$ cat src/rtl/demux16_pkg.sv
// Shared types and sizes for the 16-entry write demultiplexer.
package demux16_pkg;

   typedef enum logic {
      IDLE  = 1'b0,
      SWEEP = 1'b1
   } state_t;

   localparam int NREG = 16;
   localparam int SELW = 4;

endpackage

$ cat src/rtl/dec4to16.sv
// 4-bit index plus enable to a 16-bit one-hot write strobe.
module dec4to16
   import demux16_pkg::*;
(
   input  logic [SELW-1:0] idx,
   input  logic            en,
   output logic [NREG-1:0] strobe
);

   always_comb begin
      strobe = '0;
      if (en) strobe[idx] = 1'b1;
   end

endmodule

$ cat src/rtl/demux16_wr.sv
// Steers one data word into one of sixteen holding registers; a clear request
// sweeps every entry back to zero, one per cycle.
module demux16_wr
   import demux16_pkg::*;
#(
   parameter int N = 19,
   parameter int J = 3
) (
   input  logic          clk,
   input  logic          rst_n,
   input  logic          in_valid,
   output logic          in_ready,
   input  logic [J:0]    opc,
   input  logic [N:0]    din,
   input  logic          clr,
   output logic [N:0]    r0,
   output logic [N:0]    r1,
   output logic [N:0]    r2,
   output logic [N:0]    r3,
   output logic [N:0]    r4,
   output logic [N:0]    r5,
   output logic [N:0]    r6,
   output logic [N:0]    r7,
   output logic [N:0]    r8,
   output logic [N:0]    r9,
   output logic [N:0]    r10,
   output logic [N:0]    r11,
   output logic [N:0]    r12,
   output logic [N:0]    r13,
   output logic [N:0]    r14,
   output logic [N:0]    r15,
   output logic [15:0]   wr_flag,
   output logic          all_written,
   output logic          clr_done
);

   state_t             state;
   logic [SELW-1:0]    idx;
   logic [N:0]         r [NREG];
   logic [SELW-1:0]    dec_idx;
   logic               dec_en;
   logic [NREG-1:0]    strobe;

   // One decoder serves both paths: opc for writes in IDLE, idx for the sweep.
   assign dec_idx  = (state == SWEEP) ? idx : opc;
   assign dec_en   = (state == SWEEP) | in_valid;
   assign in_ready = rst_n & (state == IDLE);

   dec4to16 u_dec (
      .idx    (dec_idx),
      .en     (dec_en),
      .strobe (strobe)
   );

   always_ff @(posedge clk) begin
      if (!rst_n) begin
         state    <= IDLE;
         idx      <= '0;
         clr_done <= 1'b0;
         wr_flag  <= '0;
         for (int unsigned k = 0; k < NREG; k++) r[k] <= '0;
      end else begin
         clr_done <= 1'b0;
         unique case (state)
            IDLE: begin
               for (int unsigned k = 0; k < NREG; k++) begin
                  if (strobe[k]) begin
                     r[k]       <= din;
                     wr_flag[k] <= 1'b1;
                  end
               end
               if (clr) begin
                  state <= SWEEP;
                  idx   <= '0;
               end
            end
            SWEEP: begin
               for (int unsigned k = 0; k < NREG; k++) begin
                  if (strobe[k]) begin
                     r[k]       <= '0;
                     wr_flag[k] <= 1'b0;
                  end
               end
               idx <= idx + 1'b1;
               // Registered pulse lands in the cycle where idx is the last entry.
               clr_done <= (idx == SELW'(NREG - 2));
               if (idx == SELW'(NREG - 1)) state <= IDLE;
            end
            default: state <= IDLE;
         endcase
      end
   end

   assign all_written = &wr_flag;

   assign r0  = r[0];
   assign r1  = r[1];
   assign r2  = r[2];
   assign r3  = r[3];
   assign r4  = r[4];
   assign r5  = r[5];
   assign r6  = r[6];
   assign r7  = r[7];
   assign r8  = r[8];
   assign r9  = r[9];
   assign r10 = r[10];
   assign r11 = r[11];
   assign r12 = r[12];
   assign r13 = r[13];
   assign r14 = r[14];
   assign r15 = r[15];

endmodule

$ cat config.mk
export PLATFORM = ihp-sg13g2
export DESIGN_NAME = demux16_wr
export DESIGN_NICKNAME = d
export VERILOG_FILES = /design/src/rtl/demux16_pkg.sv /design/src/rtl/dec4to16.sv /design/src/rtl/demux16_wr.sv
export SDC_FILE = /design/constraint.sdc
export NUM_CORES = 1
export LEC_CHECK = 0
export ABC_CLOCK_PERIOD_IN_PS = 1750
export BUFFER_PORTS_ARGS = -buffer_cell sg13g2_buf_4
export CAP_MARGIN = 5
export CORE_UTILIZATION = 49
export DETAILED_ROUTE_END_ITERATION = 12
export GPL_ROUTABILITY_DRIVEN = 0
export PLACE_DENSITY_LB_ADDON = 0.2
export REMOVE_ABC_BUFFERS = 1
export SLEW_MARGIN = 10
export SYNTH_ARGS = -nofsm -noshare
export SYNTH_HDL_FRONTEND = slang
export SYNTH_HIERARCHICAL = 1
export SYNTH_SLANG_ARGS = --single-unit
$ cat constraint.sdc
create_clock -name clk -period 1.75 [get_ports clk]
set_clock_uncertainty 0.15 [all_clocks]
set_input_delay 0 -clock clk [delete_from_list [all_inputs] [get_ports clk]]
set_output_delay 0 -clock clk [all_outputs]
set_load 0.02 [all_outputs]
$ cat ihp-sg13g2_excerpts/config.mk
# From ihp-sg13g2/config.mk (excerpt)
# A value set with ?= is a default, which the design's own settings replace.
export DONT_USE_CELLS += \
sg13g2_lgcp_1 \
sg13g2_sighold \
sg13g2_slgcp_1 \
sg13g2_dfrbp_2
export IO_PLACER_V ?= Metal2
export IO_PLACER_H ?= Metal3
export CORE_MARGIN ?= 17.5
export PLACE_DENSITY ?= 0.65
export MIN_ROUTING_LAYER    ?= Metal2
export MAX_ROUTING_LAYER    ?= Metal5
$ cat ihp-sg13g2_excerpts/tech.lef
# From ihp-sg13g2/lef/sg13g2_tech.lef (excerpt)
LAYER Metal2
  TYPE ROUTING ;
  DIRECTION VERTICAL ;
  PITCH 0.48 ;
  WIDTH 0.20 ;
END Metal2
LAYER Metal3
  TYPE ROUTING ;
  DIRECTION HORIZONTAL ;
  PITCH 0.42 ;
  WIDTH 0.20 ;
END Metal3
LAYER Metal4
  TYPE ROUTING ;
  DIRECTION VERTICAL ;
  PITCH 0.48 ;
  WIDTH 0.20 ;
END Metal4
LAYER Metal5
  TYPE ROUTING ;
  DIRECTION HORIZONTAL ;
  PITCH 0.42 ;
  WIDTH 0.20 ;
END Metal5
# From ihp-sg13g2/lef/sg13g2_stdcell.lef (excerpt)
SITE CoreSite
  CLASS CORE ;
  SIZE 0.48 BY 3.78 ;
END CoreSite
$ cat ihp-sg13g2_excerpts/setRC.tcl
# From ihp-sg13g2/setRC.tcl (excerpt)
# Resistance in kohm and capacitance in pF, per um of wire. Final timing uses extracted values instead.
set_layer_rc -layer Metal2 -resistance 2.53519E-03 -capacitance 1.69121E-04
set_layer_rc -layer Metal3 -resistance 1.54329E-03 -capacitance 1.82832E-04
set_layer_rc -layer Metal4 -resistance 6.31424E-04 -capacitance 1.66454E-04
set_layer_rc -layer Metal5 -resistance 6.84051E-04 -capacitance 8.57431E-05
set_wire_rc -signal -resistance 2.07259E-03 -capacitance 1.73072E-04
set_wire_rc -clock -resistance 2.48603E-03 -capacitance 1.44812E-04
$ cat ihp-sg13g2_excerpts/cells.lib
/* Parts of the Liberty data used for synthesis and timing (excerpt, values as in the source). It
   holds, for a selection of cell families, the type with the most total area after synthesis (run
   1). It also covers part of the worst setup path after synthesis (run 1). Delay tables are given
   for some arcs of that path, cut to the rows and columns near its slews and loads. Of an arc's
   conditions, only those that set its delay on the path are kept. Further tables are examples, with
   their first few index points only. Other cells, attributes and tables are omitted. */
/* ihp-sg13g2/lib/sg13g2_stdcell_typ_1p20V_25C.lib */
library (sg13g2_stdcell_typ_1p20V_25C) {
  delay_model : table_lookup;
  capacitive_load_unit (1,pf);
  leakage_power_unit : "1pW";
  time_unit : "1ns";
  voltage_unit : "1V";
  nom_temperature : 25;
  nom_voltage : 1.2;
  operating_conditions (sg13g2_stdcell_typ_1p20V_25C) {
    process : 1;
    temperature : 25;
    voltage : 1.2;
  }
  power_lut_template (POWER_7x7ds1) {
    variable_1 : input_transition_time;
    variable_2 : total_output_net_capacitance;
  }
  lu_table_template (TIMING_DELAY_7x7ds1) {
    variable_1 : input_net_transition;
    variable_2 : total_output_net_capacitance;
  }
  power_lut_template (passive_POWER_7x1ds1) {
    variable_1 : input_transition_time;
  }
  cell (sg13g2_and2_1) {
    area : 9.072;
    cell_leakage_power : 137.61;
    pin (X) {
      direction : "output";
      function : "(A*B)";
      timing () {
        related_pin : "B";
        timing_sense : positive_unate;
        timing_type : combinational;
        cell_rise (TIMING_DELAY_7x7ds1) {
          index_1 ("0.0186, 0.0966");
          index_2 ("0.001, 0.0234");
          values ( \
            "0.0708644, 0.139707", \
            "0.101782, 0.171414" \
          );
        }
      }
    }
    pin (A) {
      direction : "input";
      capacitance : 0.00254256;
      rise_capacitance : 0.00254437;
      fall_capacitance : 0.00254074;
    }
    pin (B) {
      direction : "input";
      capacitance : 0.00253612;
      rise_capacitance : 0.0025895;
      fall_capacitance : 0.00248274;
    }
  }
  cell (sg13g2_buf_2) {
    area : 9.072;
    pin (X) {
      direction : "output";
      function : "A";
      timing () {
        related_pin : "A";
        timing_sense : positive_unate;
        timing_type : combinational;
        cell_fall (TIMING_DELAY_7x7ds1) {
          index_1 ("0.0186, 0.0966");
          index_2 ("0.001, 0.0468");
          values ( \
            "0.0610477, 0.122568", \
            "0.0973287, 0.160149" \
          );
        }
      }
    }
    pin (A) {
      direction : "input";
      capacitance : 0.00261926;
      rise_capacitance : 0.002663;
      fall_capacitance : 0.00257552;
    }
  }
  cell (sg13g2_dfrbpq_1) {
    area : 48.9888;
    cell_leakage_power : 510.516;
    pin (Q) {
      direction : "output";
      function : "IQ";
    }
    pin (CLK) {
      direction : "input";
      capacitance : 0.00276968;
      rise_capacitance : 0.00296935;
      fall_capacitance : 0.00253673;
      internal_power () {
        rise_power (passive_POWER_7x1ds1) {
          index_1 ("0.0186, 0.0966");
          values ( \
            "0.0110468, 0.0106605" \
          );
        }
      }
    }
    pin (D) {
      direction : "input";
      capacitance : 0.00141962;
      rise_capacitance : 0.00140953;
      fall_capacitance : 0.00142972;
    }
    pin (RESET_B) {
      direction : "input";
      capacitance : 0.00508666;
      rise_capacitance : 0.00509659;
      fall_capacitance : 0.00507838;
    }
    ff (IQ,IQN) {
      clear : "RESET_B'";
      clocked_on : "CLK";
      next_state : "D";
    }
  }
  cell (sg13g2_mux2_1) {
    area : 18.144;
    cell_leakage_power : 246.339;
    pin (X) {
      direction : "output";
      function : "(!S*A0)+(S*A1)";
      timing () {
        related_pin : "S";
        timing_sense : negative_unate;
        timing_type : combinational;
        when : "(A0 * !A1)";
        cell_rise (TIMING_DELAY_7x7ds1) {
          index_1 ("0.0186, 0.0966");
          index_2 ("0.001, 0.0234, 0.039");
          values ( \
            "0.115562, 0.184804, 0.228487", \
            "0.148863, 0.218209, 0.261906" \
          );
        }
      }
      internal_power () {
        related_pin : "S";
        rise_power (POWER_7x7ds1) {
          index_1 ("0.0186, 0.0966, 0.174");
          index_2 ("0.001, 0.0234, 0.039");
          values ( \
            "0.00907677, 0.00945737, 0.00948487", \
            "0.00898543, 0.00934673, 0.00940513", \
            "0.00895423, 0.00924473, 0.00930633" \
          );
        }
      }
    }
    pin (A0) {
      direction : "input";
      capacitance : 0.00278055;
      rise_capacitance : 0.00282301;
      fall_capacitance : 0.00273808;
    }
    pin (A1) {
      direction : "input";
      capacitance : 0.00288461;
      rise_capacitance : 0.0029269;
      fall_capacitance : 0.00284232;
    }
    pin (S) {
      direction : "input";
      capacitance : 0.00505031;
      rise_capacitance : 0.00509659;
      fall_capacitance : 0.00500403;
    }
  }
  cell (sg13g2_nand2_1) {
    area : 7.2576;
    cell_leakage_power : 81.2456;
    pin (Y) {
      direction : "output";
      function : "!(A*B)";
    }
    pin (A) {
      direction : "input";
      capacitance : 0.00288593;
      rise_capacitance : 0.00292764;
      fall_capacitance : 0.00284422;
    }
    pin (B) {
      direction : "input";
      capacitance : 0.00297812;
      rise_capacitance : 0.00309603;
      fall_capacitance : 0.0028602;
    }
  }
  cell (sg13g2_nand3b_1) {
    area : 12.7008;
    pin (Y) {
      direction : "output";
      function : "!(!A_N*B*C)";
      timing () {
        related_pin : "C";
        timing_sense : negative_unate;
        timing_type : combinational;
        cell_fall (TIMING_DELAY_7x7ds1) {
          index_1 ("0.0966, 0.174, 0.3294");
          index_2 ("0.001, 0.0234");
          values ( \
            "0.0852217, 0.226951", \
            "0.10193, 0.253028", \
            "0.125252, 0.297875" \
          );
        }
      }
    }
    pin (A_N) {
      direction : "input";
      capacitance : 0.00222256;
      rise_capacitance : 0.00225252;
      fall_capacitance : 0.00219259;
    }
    pin (B) {
      direction : "input";
      capacitance : 0.00297309;
      rise_capacitance : 0.00307879;
      fall_capacitance : 0.00286738;
    }
    pin (C) {
      direction : "input";
      capacitance : 0.00298984;
      rise_capacitance : 0.00311115;
      fall_capacitance : 0.00286853;
    }
  }
  cell (sg13g2_nor2_1) {
    area : 7.2576;
    pin (Y) {
      direction : "output";
      function : "!(A+B)";
      timing () {
        related_pin : "A";
        timing_sense : negative_unate;
        timing_type : combinational;
        cell_rise (TIMING_DELAY_7x7ds1) {
          index_1 ("0.0186, 0.0966, 0.174, 0.3294");
          index_2 ("0.001, 0.0234");
          values ( \
            "0.0419479, 0.172917", \
            "0.0656106, 0.20404", \
            "0.078468, 0.231196", \
            "0.0942048, 0.278964" \
          );
        }
      }
    }
    pin (A) {
      direction : "input";
      capacitance : 0.00304068;
      rise_capacitance : 0.00301218;
      fall_capacitance : 0.00306918;
    }
    pin (B) {
      direction : "input";
      capacitance : 0.00291906;
      rise_capacitance : 0.00299277;
      fall_capacitance : 0.00284534;
    }
  }
  cell (sg13g2_o21ai_1) {
    area : 9.072;
    cell_leakage_power : 126.64;
    pin (Y) {
      direction : "output";
      function : "!((A1+A2)*B1)";
      timing () {
        related_pin : "A1";
        timing_sense : negative_unate;
        timing_type : combinational;
        cell_rise (TIMING_DELAY_7x7ds1) {
          index_1 ("0.0186, 0.0966, 0.174");
          index_2 ("0.001, 0.0234, 0.039");
          values ( \
            "0.0668415, 0.223627, 0.330984", \
            "0.0953483, 0.256032, 0.363672", \
            "0.113884, 0.283765, 0.391799" \
          );
        }
      }
    }
    pin (A1) {
      direction : "input";
      capacitance : 0.00337155;
      rise_capacitance : 0.00346418;
      fall_capacitance : 0.00327892;
    }
    pin (A2) {
      direction : "input";
      capacitance : 0.0033406;
      rise_capacitance : 0.00352754;
      fall_capacitance : 0.00315366;
    }
    pin (B1) {
      direction : "input";
      capacitance : 0.00320963;
      rise_capacitance : 0.00329962;
      fall_capacitance : 0.00311964;
    }
  }
}
==> Word-level counts from Yosys, hierarchy flattened <==
Memory sizes are Yosys's and may differ from the RTL's.
Index checks and enable logic that the tools add are counted.
{ "word_totals": {"register_bits": 22, "latch_bits": 0, "mem_bits_rw": 320, "mem_bits_ro": 0, "inputBits": 28, "output_inout_bits": 339, "elab_cells": 299, "mem_count": 1} }
{ "classes": {"n_addsub": 1, "multipliers": 0, "n_div": 0, "n_lt_le_gt_ge": 2, "eq_ne": 35, "shift": 0, "mux": 187, "bitwise": 35, "n_reduce_logical": 19} }
{ "mem_list": {"columns": ["name", "depth", "width", "read_ports", "rd_ports_with_merged_regs", "wr", "line_no", "source"], "rows": [
  ["r", 16, 20, 16, 0, 16, "demux16_wr.sv:39", "logic [N:0] r [NREG];"]
]} }
{ "ops": {"columns": ["op", "count"], "rows": [
  ["20-bit two-way mux", 32],
  ["1-bit two-way mux", 148],
  ["2-bit != test, second input constant", 17],
  ["2-bit AND reduction", 17],
  ["1-bit OR", 33],
  ["2-bit by 1-bit != test with 1-bit output, second input constant", 16],
  ["16-bit case mux with 2 select lines", 1],
  ["16-bit two-way mux", 1],
  ["16-bit AND reduction", 1],
  ["4-bit == test, second input constant", 2],
  ["4-bit two-way mux", 2],
  ["4-bit case mux with 2 select lines", 1],
  ["4-bit by 5-bit less-than comparator with 1-bit output, second input constant", 1],
  ["4-bit by 1-bit adder with 4-bit output, second input constant", 1],
  ["1-bit demux with 4-bit select", 1],
  ["4-bit by 1-bit >= comparator with 1-bit output, second input constant", 1],
  ["1-bit case mux with 2 select lines", 1],
  ["1-bit bitwise AND", 1],
  ["1-bit logical AND", 1],
  ["1-bit inverter", 1]
]} }

==> Logic depth before layout (Yosys ltp) <==
Gate-level depths: netlist (run 1).
{ "logic_depth": {"ltp_word": 12, "depth_mapped": 12} }

==> Hierarchy <==
The synthesis (run 1) kept the hierarchy.
{ "by_module_without_submodules": {"columns": ["mod", "n_inst", "cells_per_inst", "area_per_inst_um2", "seq_area_each_um2"], "rows": [
  ["demux16_wr", 1, 1266, 25949.5, 16754.2],
  ["dec4to16", 1, 23, 214.1, 0.0]
]} }

==> Worst setup path before layout (run 1) <==
Ideal clock, no wire load.
{ "synth_timing": {"kind": "flip-flop to flip-flop", "from": "reg state", "to": "mem r[1][49] (netlist name)", "setup_time_ns": 0.116, "arrival_time_ns": 1.612, "required_time_ns": 1.484, "setup_slack_ns": -0.128, "stages_incl_launch_ff": 12, "path_buffers": 5, "synth_period_minus_slack_ns": 1.878, "path_cell_list": "dfrbpq_1 -> buf_8 -> buf_8 -> buf_2 -> o21ai_1 -> nand3b_1 -> nor2_1 -> nand3b_1 -> buf_4 -> buf_4 -> mux2_1 -> and2_1"} }
{ "synth_rtl": {"columns": ["item", "line_no", "source"], "rows": [
  ["from (decl)", "demux16_wr.sv:37", "state_t state;"],
  ["from (signal assigned)", "demux16_wr.sv:57", "state <= IDLE;"],
  ["from (signal assigned)", "demux16_wr.sv:73", "state <= SWEEP;"],
  ["from (signal assigned)", "demux16_wr.sv:87", "if (idx == SELW'(NREG - 1)) state <= IDLE;"],
  ["to (decl)", "demux16_wr.sv:39", null]
]} }

==> The excerpt's cells in the synthesized netlist (run 1) <==
{ "synth_cell_usage": {"columns": ["cell_type", "count", "total_area_um2"], "rows": [
  ["dfrbpq_1", 342, 16754.2],
  ["mux2_1", 121, 2195.4],
  ["o21ai_1", 164, 1487.8],
  ["nand2_1", 182, 1320.9],
  ["and2_1", 119, 1079.6],
  ["nor2_1", 62, 450.0],
  ["buf_2", 27, 244.9],
  ["nand3b_1", 9, 114.3],
  ["types not in the excerpt (17)", 263, 2516.5],
  ["all cells", 1289, 26163.6]
]} }

==> Slew, load and delay along the worst setup path after synthesis (run 1) <==
Ideal clock, no wire load.
{ "synth_launch": {"kind": "flip-flop to flip-flop", "launch_clk_at_ns": 0.0000} }
{ "synth_arcs": {"columns": ["cell_type", "arc", "edge_in_out", "in_slew_ns", "output_load_pF", "arc_delay_ns", "t_out_ns"], "rows": [
  ["dfrbpq_1", "CLK -> Q", "rise -> fall", 0.0000, 0.0128, 0.1742, 0.1742],
  ["buf_8", "A -> X", "fall -> fall", 0.0483, 0.0305, 0.0877, 0.2619],
  ["buf_8", "A -> X", "fall -> fall", 0.0279, 0.0371, 0.0802, 0.3421],
  ["buf_2", "A -> X", "fall -> fall", 0.0296, 0.0351, 0.1121, 0.4542],
  ["o21ai_1", "A1 -> Y", "fall -> rise", 0.0652, 0.0204, 0.2214, 0.6756],
  ["nand3b_1", "C -> Y", "rise -> fall", 0.2335, 0.0146, 0.2077, 0.8832],
  ["nor2_1", "A -> Y", "fall -> rise", 0.1597, 0.0151, 0.1704, 1.0536],
  ["nand3b_1", "C -> Y", "rise -> fall", 0.1510, 0.0036, 0.1138, 1.1674],
  ["buf_4", "A -> X", "fall -> fall", 0.0663, 0.0486, 0.1186, 1.2861],
  ["buf_4", "A -> X", "fall -> fall", 0.0520, 0.0500, 0.1127, 1.3988],
  ["mux2_1", "S -> X", "fall -> rise", 0.0528, 0.0026, 0.1351, 1.5338],
  ["and2_1", "B -> X", "rise -> rise", 0.0337, 0.0014, 0.0781, 1.6120]
]} }
{ "synth_capture": {"arrival_time_ns": 1.6120, "required_time_ns": 1.4838, "setup_slack_ns": -0.1282} }

==> impl_metrics.yaml, run 1 <==
cts:
  cts_tree: "built"
  clockBufferDepth: 3
  clk_latency_ns: 0.32
  clk_pin_slew_ns: 0.03
  clock-sinks: 342
  cts_root_buffer: "buf_8"
  numCtsBuffers: 52
  htreeDepth: 3
sta:
  setup-tns-final_ns: -2.08
  max_freq_mhz: 553
  drv_fanout: 0
  slew_headroom: 0.883
  hold_viol_final: 0
  period_share: 1.03
  fin_crit_ns: 1.81
  final-setup-viol-count: 78
  worstMarginPinSlew_ns: 0.293
  maxSlewViolCount: 0
  grt_setup_unrepaired: "yes"
  fin_ws_ns: -0.0594
logic_synthesis:
  syn_area_um2: 26200
  synth-seq-area-share: 0.640
  synth-seq-cells: 342
  synth_cells: 1289
  yosysWarnings: 4
  synth.avg_cell_area_um2: 20.3
  synthDistinctLibCells: 25
cells_and_area:
  nets: 2180
  drive_gt1_frac: 0.251
  regArea_um2: 16800
  area_growth_pct: 43.8
  nFillCells: 2239
  n_antenna_cell: 0
  layoutNonFillerInstCount: 2156
  fin_area_um2: 37600
  multi_input_area_um2: 8290
floorplan:
  fp-row-count: 60
  taps: 0
  fp.dieH_um: 266
  die_x_um: 266
  floorplan.die_area_um2: 70800
  core_um2: 52300
  io_pins: 367
  initial_core_util: 0.501
status:
  status: "finished, violations left"
  violations: "setup timing"
detailed_routing:
  wl_um: 64100
  drc_errors: 0
  wire_per_inst_um: 29.7
  ant_nets: 0
  dr.pass1.iters: 4
  vias_per_cell: 5.21
  vias: 11240
  drt_iter0_drc: 500
min_path:
  hold_path.class: "in -> reg"
global_route:
  grt_usage: 0.114
  grt_pass1_vias: 11578
  overflow: 0
  grt_pass1_wl_um: 92100
  antenna_found_initial: 0
  grt_max_degree: 9
setup_path:
  r2r_slack_ns: -0.06
  crit_arrival_ns: 1.86
  crit_fanout: 8
  worstPathRequired_ns: 1.80
  critPathLaunchType: "flop"
  endpoint_kind: "flop"
  setup.worst_path.class: "reg -> reg"
power:
  power.density_nw_per_um2: 485
  leakagePower_nw: 1250
  peakVddDrop_mv: 33.6
placement:
  io_buffers: 366
  preCtsSetupSlack_ns: -0.166
  dp_hpwl_um: 50700
  placed_area_um2: 34200
  place_inst: 2035
run:
  maxCapViolations: 0
[report_power, final]
part / total [mW] / switching [mW] / internal (mW)
logic: 0.851 / 0.528 / 0.323
clock network: 6.62 / 2.27 / 4.34
registers: 10.8 / 0.0518 / 10.7
total: 18.3 / 2.85 / 15.4
[logic make-up after synthesis]
| logic type | count (synthesis) | synth area share |
|---|---|---|
| other cells | 1 | 0.000277 |
| flops | 342 | 0.640 |
| mux | 121 | 0.0839 |
| compound gates | 217 | 0.0759 |
| buf+inv | 126 | 0.0463 |
| simple gates | 482 | 0.153 |
[synthesized netlist by cell type]
master	n	area share
nand2_1	182	0.050
nor2b_1	78	0.027
nand2b_1	5	0.0017
or2_1	1	0.00035
buf_1	41	0.011
dfrbpq_1	342	0.64
tiehi	1	0.00028
buf_4	29	0.016
and2_1	119	0.041
nand2_2	8	0.0033
a21oi_2	3	0.0017
mux2_1	121	0.084
inv_1	24	0.0050
nor3_2	2	0.0012
nor2_1	62	0.017
nand3_1	2	0.00069
nor3_1	5	0.0017
nor4_1	3	0.0012
nand4_1	6	0.0025
o21ai_1	164	0.057
a22oi_1	1	0.00041
nand3b_1	9	0.0044
buf_8	5	0.0045
a21oi_1	49	0.017
buf_2	27	0.0094
[per-stage QoR]
step / hold slack (ns) / power, mW / utilization
after floorplan: 0.0194 / 11.2 / -
after global placement: 0.0954 / 11.6 / 0.655
after detailed placement: 0.0947 / 11.6 / 0.655
after CTS: -0.180 / 18.2 / 0.709
after global routing: 0.0474 / 18.6 / 0.720
final: 0.0549 / 18.3 / 0.720
[layout by cell type, fill, tap and decap left out, drive strengths merged]
master       count
nor2b           78
dlygate4sd3     24
nor2            62
and2           119
tiehi          342
nand2b           5
nor4             3
o21ai          164
nand2          190
dfrbpq         342
nand4            6
or2              1
mux2           121
inv             25
nor3             7
nand3            2
a22oi            1
buf            603
nand3b           9
a21oi           52
[worst paths after layout]
check	cells past startpoint	startpoint	end
hold / removal	6	in_valid	wr_flag[14]$_SDFFE_PN0P_
setup / recovery	10	state$_SDFF_PN0_	r[1][153]$_SDFFE_PP0P_
hold reg to reg	2	r[0][94]$_SDFFCE_PP0P_	r[0][94]$_SDFFCE_PP0P_
setup reg to reg	10	state$_SDFF_PN0_	r[1][153]$_SDFFE_PP0P_
[per-layer routing]
metal / global-route usage / vias to the layer above / share of wire / routed length [um]
Metal5: 0 / - / 0 / 0
Metal4: 0.00164 / 0 / 0.020 / 1280
Metal3: 0.186 / 195 / 0.45 / 28800
Metal2: 0.278 / 5139 / 0.53 / 34100
Metal1: - / 5906 / - / -
[flip-flops by register name, summed over array words and instances (netlist names)]
| name | cells |
|---|---|
| r | 320 |
| wr_flag | 16 |
| idx | 4 |
| clr_done | 1 |
| state | 1 |
[what timing repair did]
action / 4_1_cts / 5_1_grt
resized for setup: 8 / 62
endpoints found under the hold margin: 322 / 10
pin swaps: 3 / 11
setup endpoints to repair: 69 / 288
gates cloned: 0 / 0
hold buffers: 23 / 1
setup buffers: 4 / 36
[cell type report]
cell class              count  share of cell area
tie cells                 342              0.0660
repair buffers            570               0.201
multi-input cells         820               0.220
inverters                  24             0.00347
clock inverters             1            0.000193
clock buffers              57              0.0635
flip-flops and latches    342               0.445
[critical path, stage by stage (launching register included)]
cell	delay (ns)
dfrbpq_1	0.18
buf_2	0.12
mux2_1	0.24
nand2_1	0.20
nor2_1	0.14
nand3b_1	0.12
buf_4	0.11
buf_1	0.08
buf_4	0.11
mux2_1	0.15
and2_1	0.09
Power figures use the tool's default switching activity.
==> run 2, diff against run 1 <==
==> constraint.sdc (replaced) <==
create_clock -name clk -period 1.75 [get_ports clk]
set_clock_uncertainty 0.15 [all_clocks]
set_input_delay 0.2625 -clock clk [delete_from_list [all_inputs] [get_ports clk]]
set_output_delay 0.2625 -clock clk [all_outputs]
set_load 0.02 [all_outputs]
==> run 2 against run 1 <==
- critical path type unchanged
- register-to-register slack gained 0.15 ns
- largest cell class unchanged
- die area is the same
- the run now ends clean
- utilization shrank 1.4 points
- combinational power shrank 6.8%
- routed wire length shrank 1.6%
- worst hold slack gained 0.014 ns
- design area shrank 2.0%
- clock power is essentially flat
- sequential power is essentially flat
==> impl_metrics.yaml, run 2 (synthesis gave the netlist of run 1 again) <==
power:
  leakagePower_nw: 1270
  p_total_mw: 18.2
  peakVddDrop_mv: 9.04
  power.density_nw_per_um2: 494
run:
  maxCapViolations: 0
placement:
  io_buffers: 366
  dp_hpwl_um: 51200
  placed_area_um2: 34300
detailed_routing:
  drc_errors: 0
  drt_iter0_drc: 546
  vias_per_cell: 5.19
  dr.pass1.iters: 4
  wl_metal4_um: 993
  metal3_length_um: 29000
  top_layer: "Metal4"
  vias: 10953
  wl_um: 63100
  ant_nets: 0
  metal2_length_um: 33100
  wire_per_inst_um: 29.9
cts:
  clock-sinks: 342
  clk_pin_slew_ns: 0.03
  numCtsBuffers: 52
  clockBufferDepth: 3
  cts_root_buffer: "buf_8"
  clk_latency_ns: 0.32
  htreeDepth: 3
  cts_tree: "built"
global_route:
  grt_max_degree: 9
  grt_usage: 0.114
  grt_pass1_wl_um: 92400
  grt_pass1_vias: 11649
  antenna_found_initial: 0
  overflow: 0
cells_and_area:
  layout_common_cells: "buf_4 (384), tiehi (342), dfrbpq_1 (340), nand2_1 (181), o21ai_1 (164)"
  drive_gt1_frac: 0.245
  biggestRegsByFlops: "r (320), wr_flag (16), idx (4)"
  nets: 2133
  nFillCells: 2304
  largest_reg_flops: 320
  n_antenna_cell: 0
  fin_area_um2: 36900
  layout_commonest_cell: "buf_4"
  area_growth_pct: 41.0
  regMostFlops: "r"
sta:
  max_freq_mhz: 602
  slew_headroom: 0.888
  fin_crit_ns: 1.66
  worstMarginPinSlew_ns: 0.281
  setup-tns-final_ns: 0
  final-setup-viol-count: 0
  hold_viol_final: 0
  drv_fanout: 0
  maxSlewViolCount: 0
  period_share: 0.950
floorplan:
  initial_core_util: 0.501
  core_um2: 52300
  taps: 0
  floorplan.die_area_um2: 70800
  fp.dieH_um: 266
  die_x_um: 266
  io_pins: 367
  fp-row-count: 60
min_path:
  hold_path.class: "in -> reg"
  whs_path_depth: 4
setup_path:
  endpoint_kind: "flop"
  worstPathRequired_ns: 1.80
  crit_fanout: 8
  reg2reg_depth: 12
  setup.worst_path.class: "reg -> reg"
  reg2reg_from: "state$_SDFF_PN0_"
  critPathCapture: "r[1][29]$_SDFFE_PP0P_"
  reg2reg_to: "r[1][29]$_SDFFE_PP0P_"
  crit_start: "state$_SDFF_PN0_"
  r2r_slack_ns: 0.09
  critPathLaunchType: "flop"
  crit_arrival_ns: 1.71
status:
  status: "complete, no violations"
run 2: worst min path at each step:
stage / startpoint / end
4_1_cts: clr / idx[3]$_SDFFE_PN0P_
2_1_floorplan: idx[3]$_SDFFE_PN0P_ / clr_done$_SDFF_PN0_
3_5_place_dp: r[0][78]$_SDFFCE_PP0P_ / r[0][78]$_SDFFCE_PP0P_
3_3_place_gp: r[0][90]$_SDFFCE_PP0P_ / r[0][90]$_SDFFCE_PP0P_
6_report: clr / idx[3]$_SDFFE_PN0P_
5_1_grt: clr / idx[3]$_SDFFE_PN0P_
run 2: what timing repair did:
action | CTS | global route
hold buffers | 0 | 0
setup endpoints to repair | 30 | 251
setup buffers | 3 | 4
resized for setup | 7 | 14
pin swaps | 1 | 3
run 2: stage by stage:
stage               hold WS [ns]  setup slack (ns)  utilization  std cells
floorplan                  0.124             -1.10            -       1528
global placement           0.124          -0.00138        0.657       2042
detailed placement         0.128           -0.0575        0.657       2044
CTS                       0.0475           0.00222        0.705       2105
global route              0.0635           -0.0281        0.706       2109
finish                    0.0691            0.0879        0.706       2109
run 2: power by group:
| part | internal, mW | switching [mW] |
|---|---|---|
| clock network | 4.34 | 2.28 |
| registers | 10.7 | 0.0538 |
| logic | 0.280 | 0.513 |
| total | 15.4 | 2.85 |
run 2: critical path: stages, from the launching register on:
cell and delay [ns]:
dfrbpq_2 0.21, nand2_1 0.07, o21ai_1 0.10, buf_2 0.11, nand3b_1 0.14, buf_2 0.13, nor2_1 0.09, buf_4 0.14
buf_8 0.09, buf_2 0.12, nor2b_1 0.06, a21oi_1 0.08, nor2_1 0.05
run 2: final cells by class:
| cell class | count | area, um2 | area share |
|---|---|---|---|
| clock buffer | 57 | 2390 | 0.0648 |
| sequential | 342 | 16800 | 0.454 |
| tie | 342 | 2480 | 0.0673 |
| inverter | 24 | 131 | 0.00354 |
| clock inverter | 1 | 7.26 | 0.000197 |
| multi-input combinational | 820 | 8260 | 0.224 |
| timing repair buffer | 523 | 6860 | 0.186 |
run 2: metal layers:
metal / GRT usage / up-vias
Metal2: 0.275 / 5001
Metal3: 0.190 / 148
Metal4: 0.000365 / 0
Metal1: - / 5804
Metal5: 0 / -
==> run 3, diff against run 2 <==
==> constraint.sdc (replaced) <==
create_clock -name clk -period 1.75 [get_ports clk]
set_clock_uncertainty 0.15 [all_clocks]
set_input_delay 0.35 -clock clk [delete_from_list [all_inputs] [get_ports clk]]
set_output_delay 0.35 -clock clk [all_outputs]
set_load 0.02 [all_outputs]
==> run 3 against run 2 <==
- flip-flop and latch count stayed put
- cell count is 0.33% higher
- critical path depth stayed put
- maximum frequency is 0.16% lower
- via count is 0.26% lower
- count of clock-buffer cells in the layout stayed put
- first-iteration DRC count is 0.55% lower
==> impl_metrics.yaml, run 3 (synthesis gave the netlist of run 1 again) <==
sta:
  worstMarginPinSlew_ns: 0.299
  fin_crit_ns: 1.66
  final-setup-viol-count: 0
  max_freq_mhz: 601
  drv_fanout: 0
  slew_headroom: 0.881
  period_share: 0.951
  grt_setup_unrepaired: "yes"
  hold_viol_final: 0
  maxSlewViolCount: 0
  fin_ws_ns: 0.0852
power:
  peakVddDrop_mv: 26.4
  leakagePower_nw: 1270
  power.density_nw_per_um2: 490
detailed_routing:
  wire_per_inst_um: 30.1
  ant_nets: 0
  dr.pass1.iters: 5
  vias: 10925
  metal2_length_um: 33700
  wl_um: 63700
  metal3_length_um: 29300
  drt_iter0_drc: 543
  vias_per_cell: 5.16
  wl_metal4_um: 715
  drc_errors: 0
run:
  maxCapViolations: 0
cts:
  clk_latency_ns: 0.31
  clock-sinks: 342
  postCtsHoldBufs: 0
  clockBufferDepth: 3
  cts_root_buffer: "buf_8"
  cts_tree: "built"
  htreeDepth: 3
  numCtsBuffers: 52
  clk_pin_slew_ns: 0.03
floorplan:
  fp.dieH_um: 266
  initial_core_util: 0.501
  fp-row-count: 60
  io_pins: 367
  core_um2: 52300
  die_x_um: 266
  taps: 0
  floorplan.die_area_um2: 70800
global_route:
  grt_max_degree: 9
  grt_pass1_wl_um: 92100
  grt_usage: 0.115
  overflow: 0
  grt_pass1_vias: 11580
  antenna_found_initial: 0
setup_path:
  crit_arrival_ns: 1.71
  critPathLaunchType: "flop"
  setup.worst_path.class: "reg -> reg"
  endpoint_kind: "flop"
  worstPathRequired_ns: 1.80
  crit_fanout: 7
cells_and_area:
  biggestRegsByFlops: "r (320), wr_flag (16), idx (4)"
  area_growth_pct: 42.2
  fin_area_um2: 37200
  layout_common_cells: "buf_4 (405), tiehi (342), dfrbpq_1 (341), nand2_1 (181), o21ai_1 (164)"
  layout_commonest_cell: "buf_4"
  nets: 2140
  drive_gt1_frac: 0.260
  regMostFlops: "r"
  n_antenna_cell: 0
  largest_reg_flops: 320
min_path:
  hold_path.class: "reg -> reg"
status:
  status: "complete, no violations"
placement:
  preCtsSetupSlack_ns: -0.0843
  dp_hpwl_um: 51200
  io_buffers: 366
  placed_area_um2: 34600
[run 3: path summary, 6_finish.rpt]
check	endpoint	slack, ns	cells after the start	startpoint
setup / recovery	r[1][36]$_SDFFE_PP0P_	0.09	12	state$_SDFF_PN0_
hold / removal	r[0][113]$_SDFFCE_PP0P_	0.13	2	r[0][113]$_SDFFCE_PP0P_
setup reg to reg	r[1][36]$_SDFFE_PP0P_	0.09	12	state$_SDFF_PN0_
hold reg to reg	r[0][113]$_SDFFCE_PP0P_	0.13	2	r[0][113]$_SDFFCE_PP0P_
[run 3: area by class of cell]
type,count,area (um2)
clock buffers,57,2390
clock inverters,1,7.26
fillers,2240,15100
inverters,24,131
multi-input cells,820,8280
flip-flops and latches,342,16800
tie cells,342,2480
repair buffers,530,7150
[run 3: timing repair]
| item | 4_1_cts | 5_1_grt |
|---|---|---|
| endpoints found under the setup margin | 65 | 263 |
| setup buffers | 1 | 4 |
| pin swaps | 1 | 7 |
| resized for setup | 6 | 24 |
| hold endpoints to repair | 0 | 0 |
[run 3: where the power goes]
part / switching (mW) / internal (mW)
clock: 2.28 / 4.34
sequential: 0.0518 / 10.7
combinational: 0.520 / 0.305
[run 3: metal layers]
metal	global-route usage	share of wire	vias to the layer above
Metal1	-	-	5825
Metal2	0.277	0.53	4970
Metal3	0.190	0.46	130
Metal4	0	0.011	0
Metal5	0	0	-
[run 3: critical path, cell delays in order, from the launching register on]
cell and delay, ns:
dfrbpq_2 0.22, buf_2 0.11, o21ai_1 0.10, buf_2 0.14, nand3b_1 0.15, buf_2 0.13, nor2_2 0.11, buf_8 0.11
buf_8 0.08, buf_1 0.10, nor2b_1 0.04, a21oi_1 0.07, nor2_1 0.04
[run 3: through the flow]
stage | hold slack [ns] | utilization | setup TNS [ns] | total power, mW | std cells
floorplan | 0.124 | - | -169.41 | 11.2 | 1528
global placement | 0.124 | 0.662 | -2.30 | 11.7 | 2052
detailed placement | 0.129 | 0.663 | -4.60 | 11.7 | 2053
CTS | 0.134 | 0.709 | -0.0245 | 18.3 | 2112
global route | 0.140 | 0.712 | -0.0258 | 18.6 | 2116
finish | 0.133 | 0.712 | 0 | 18.2 | 2116
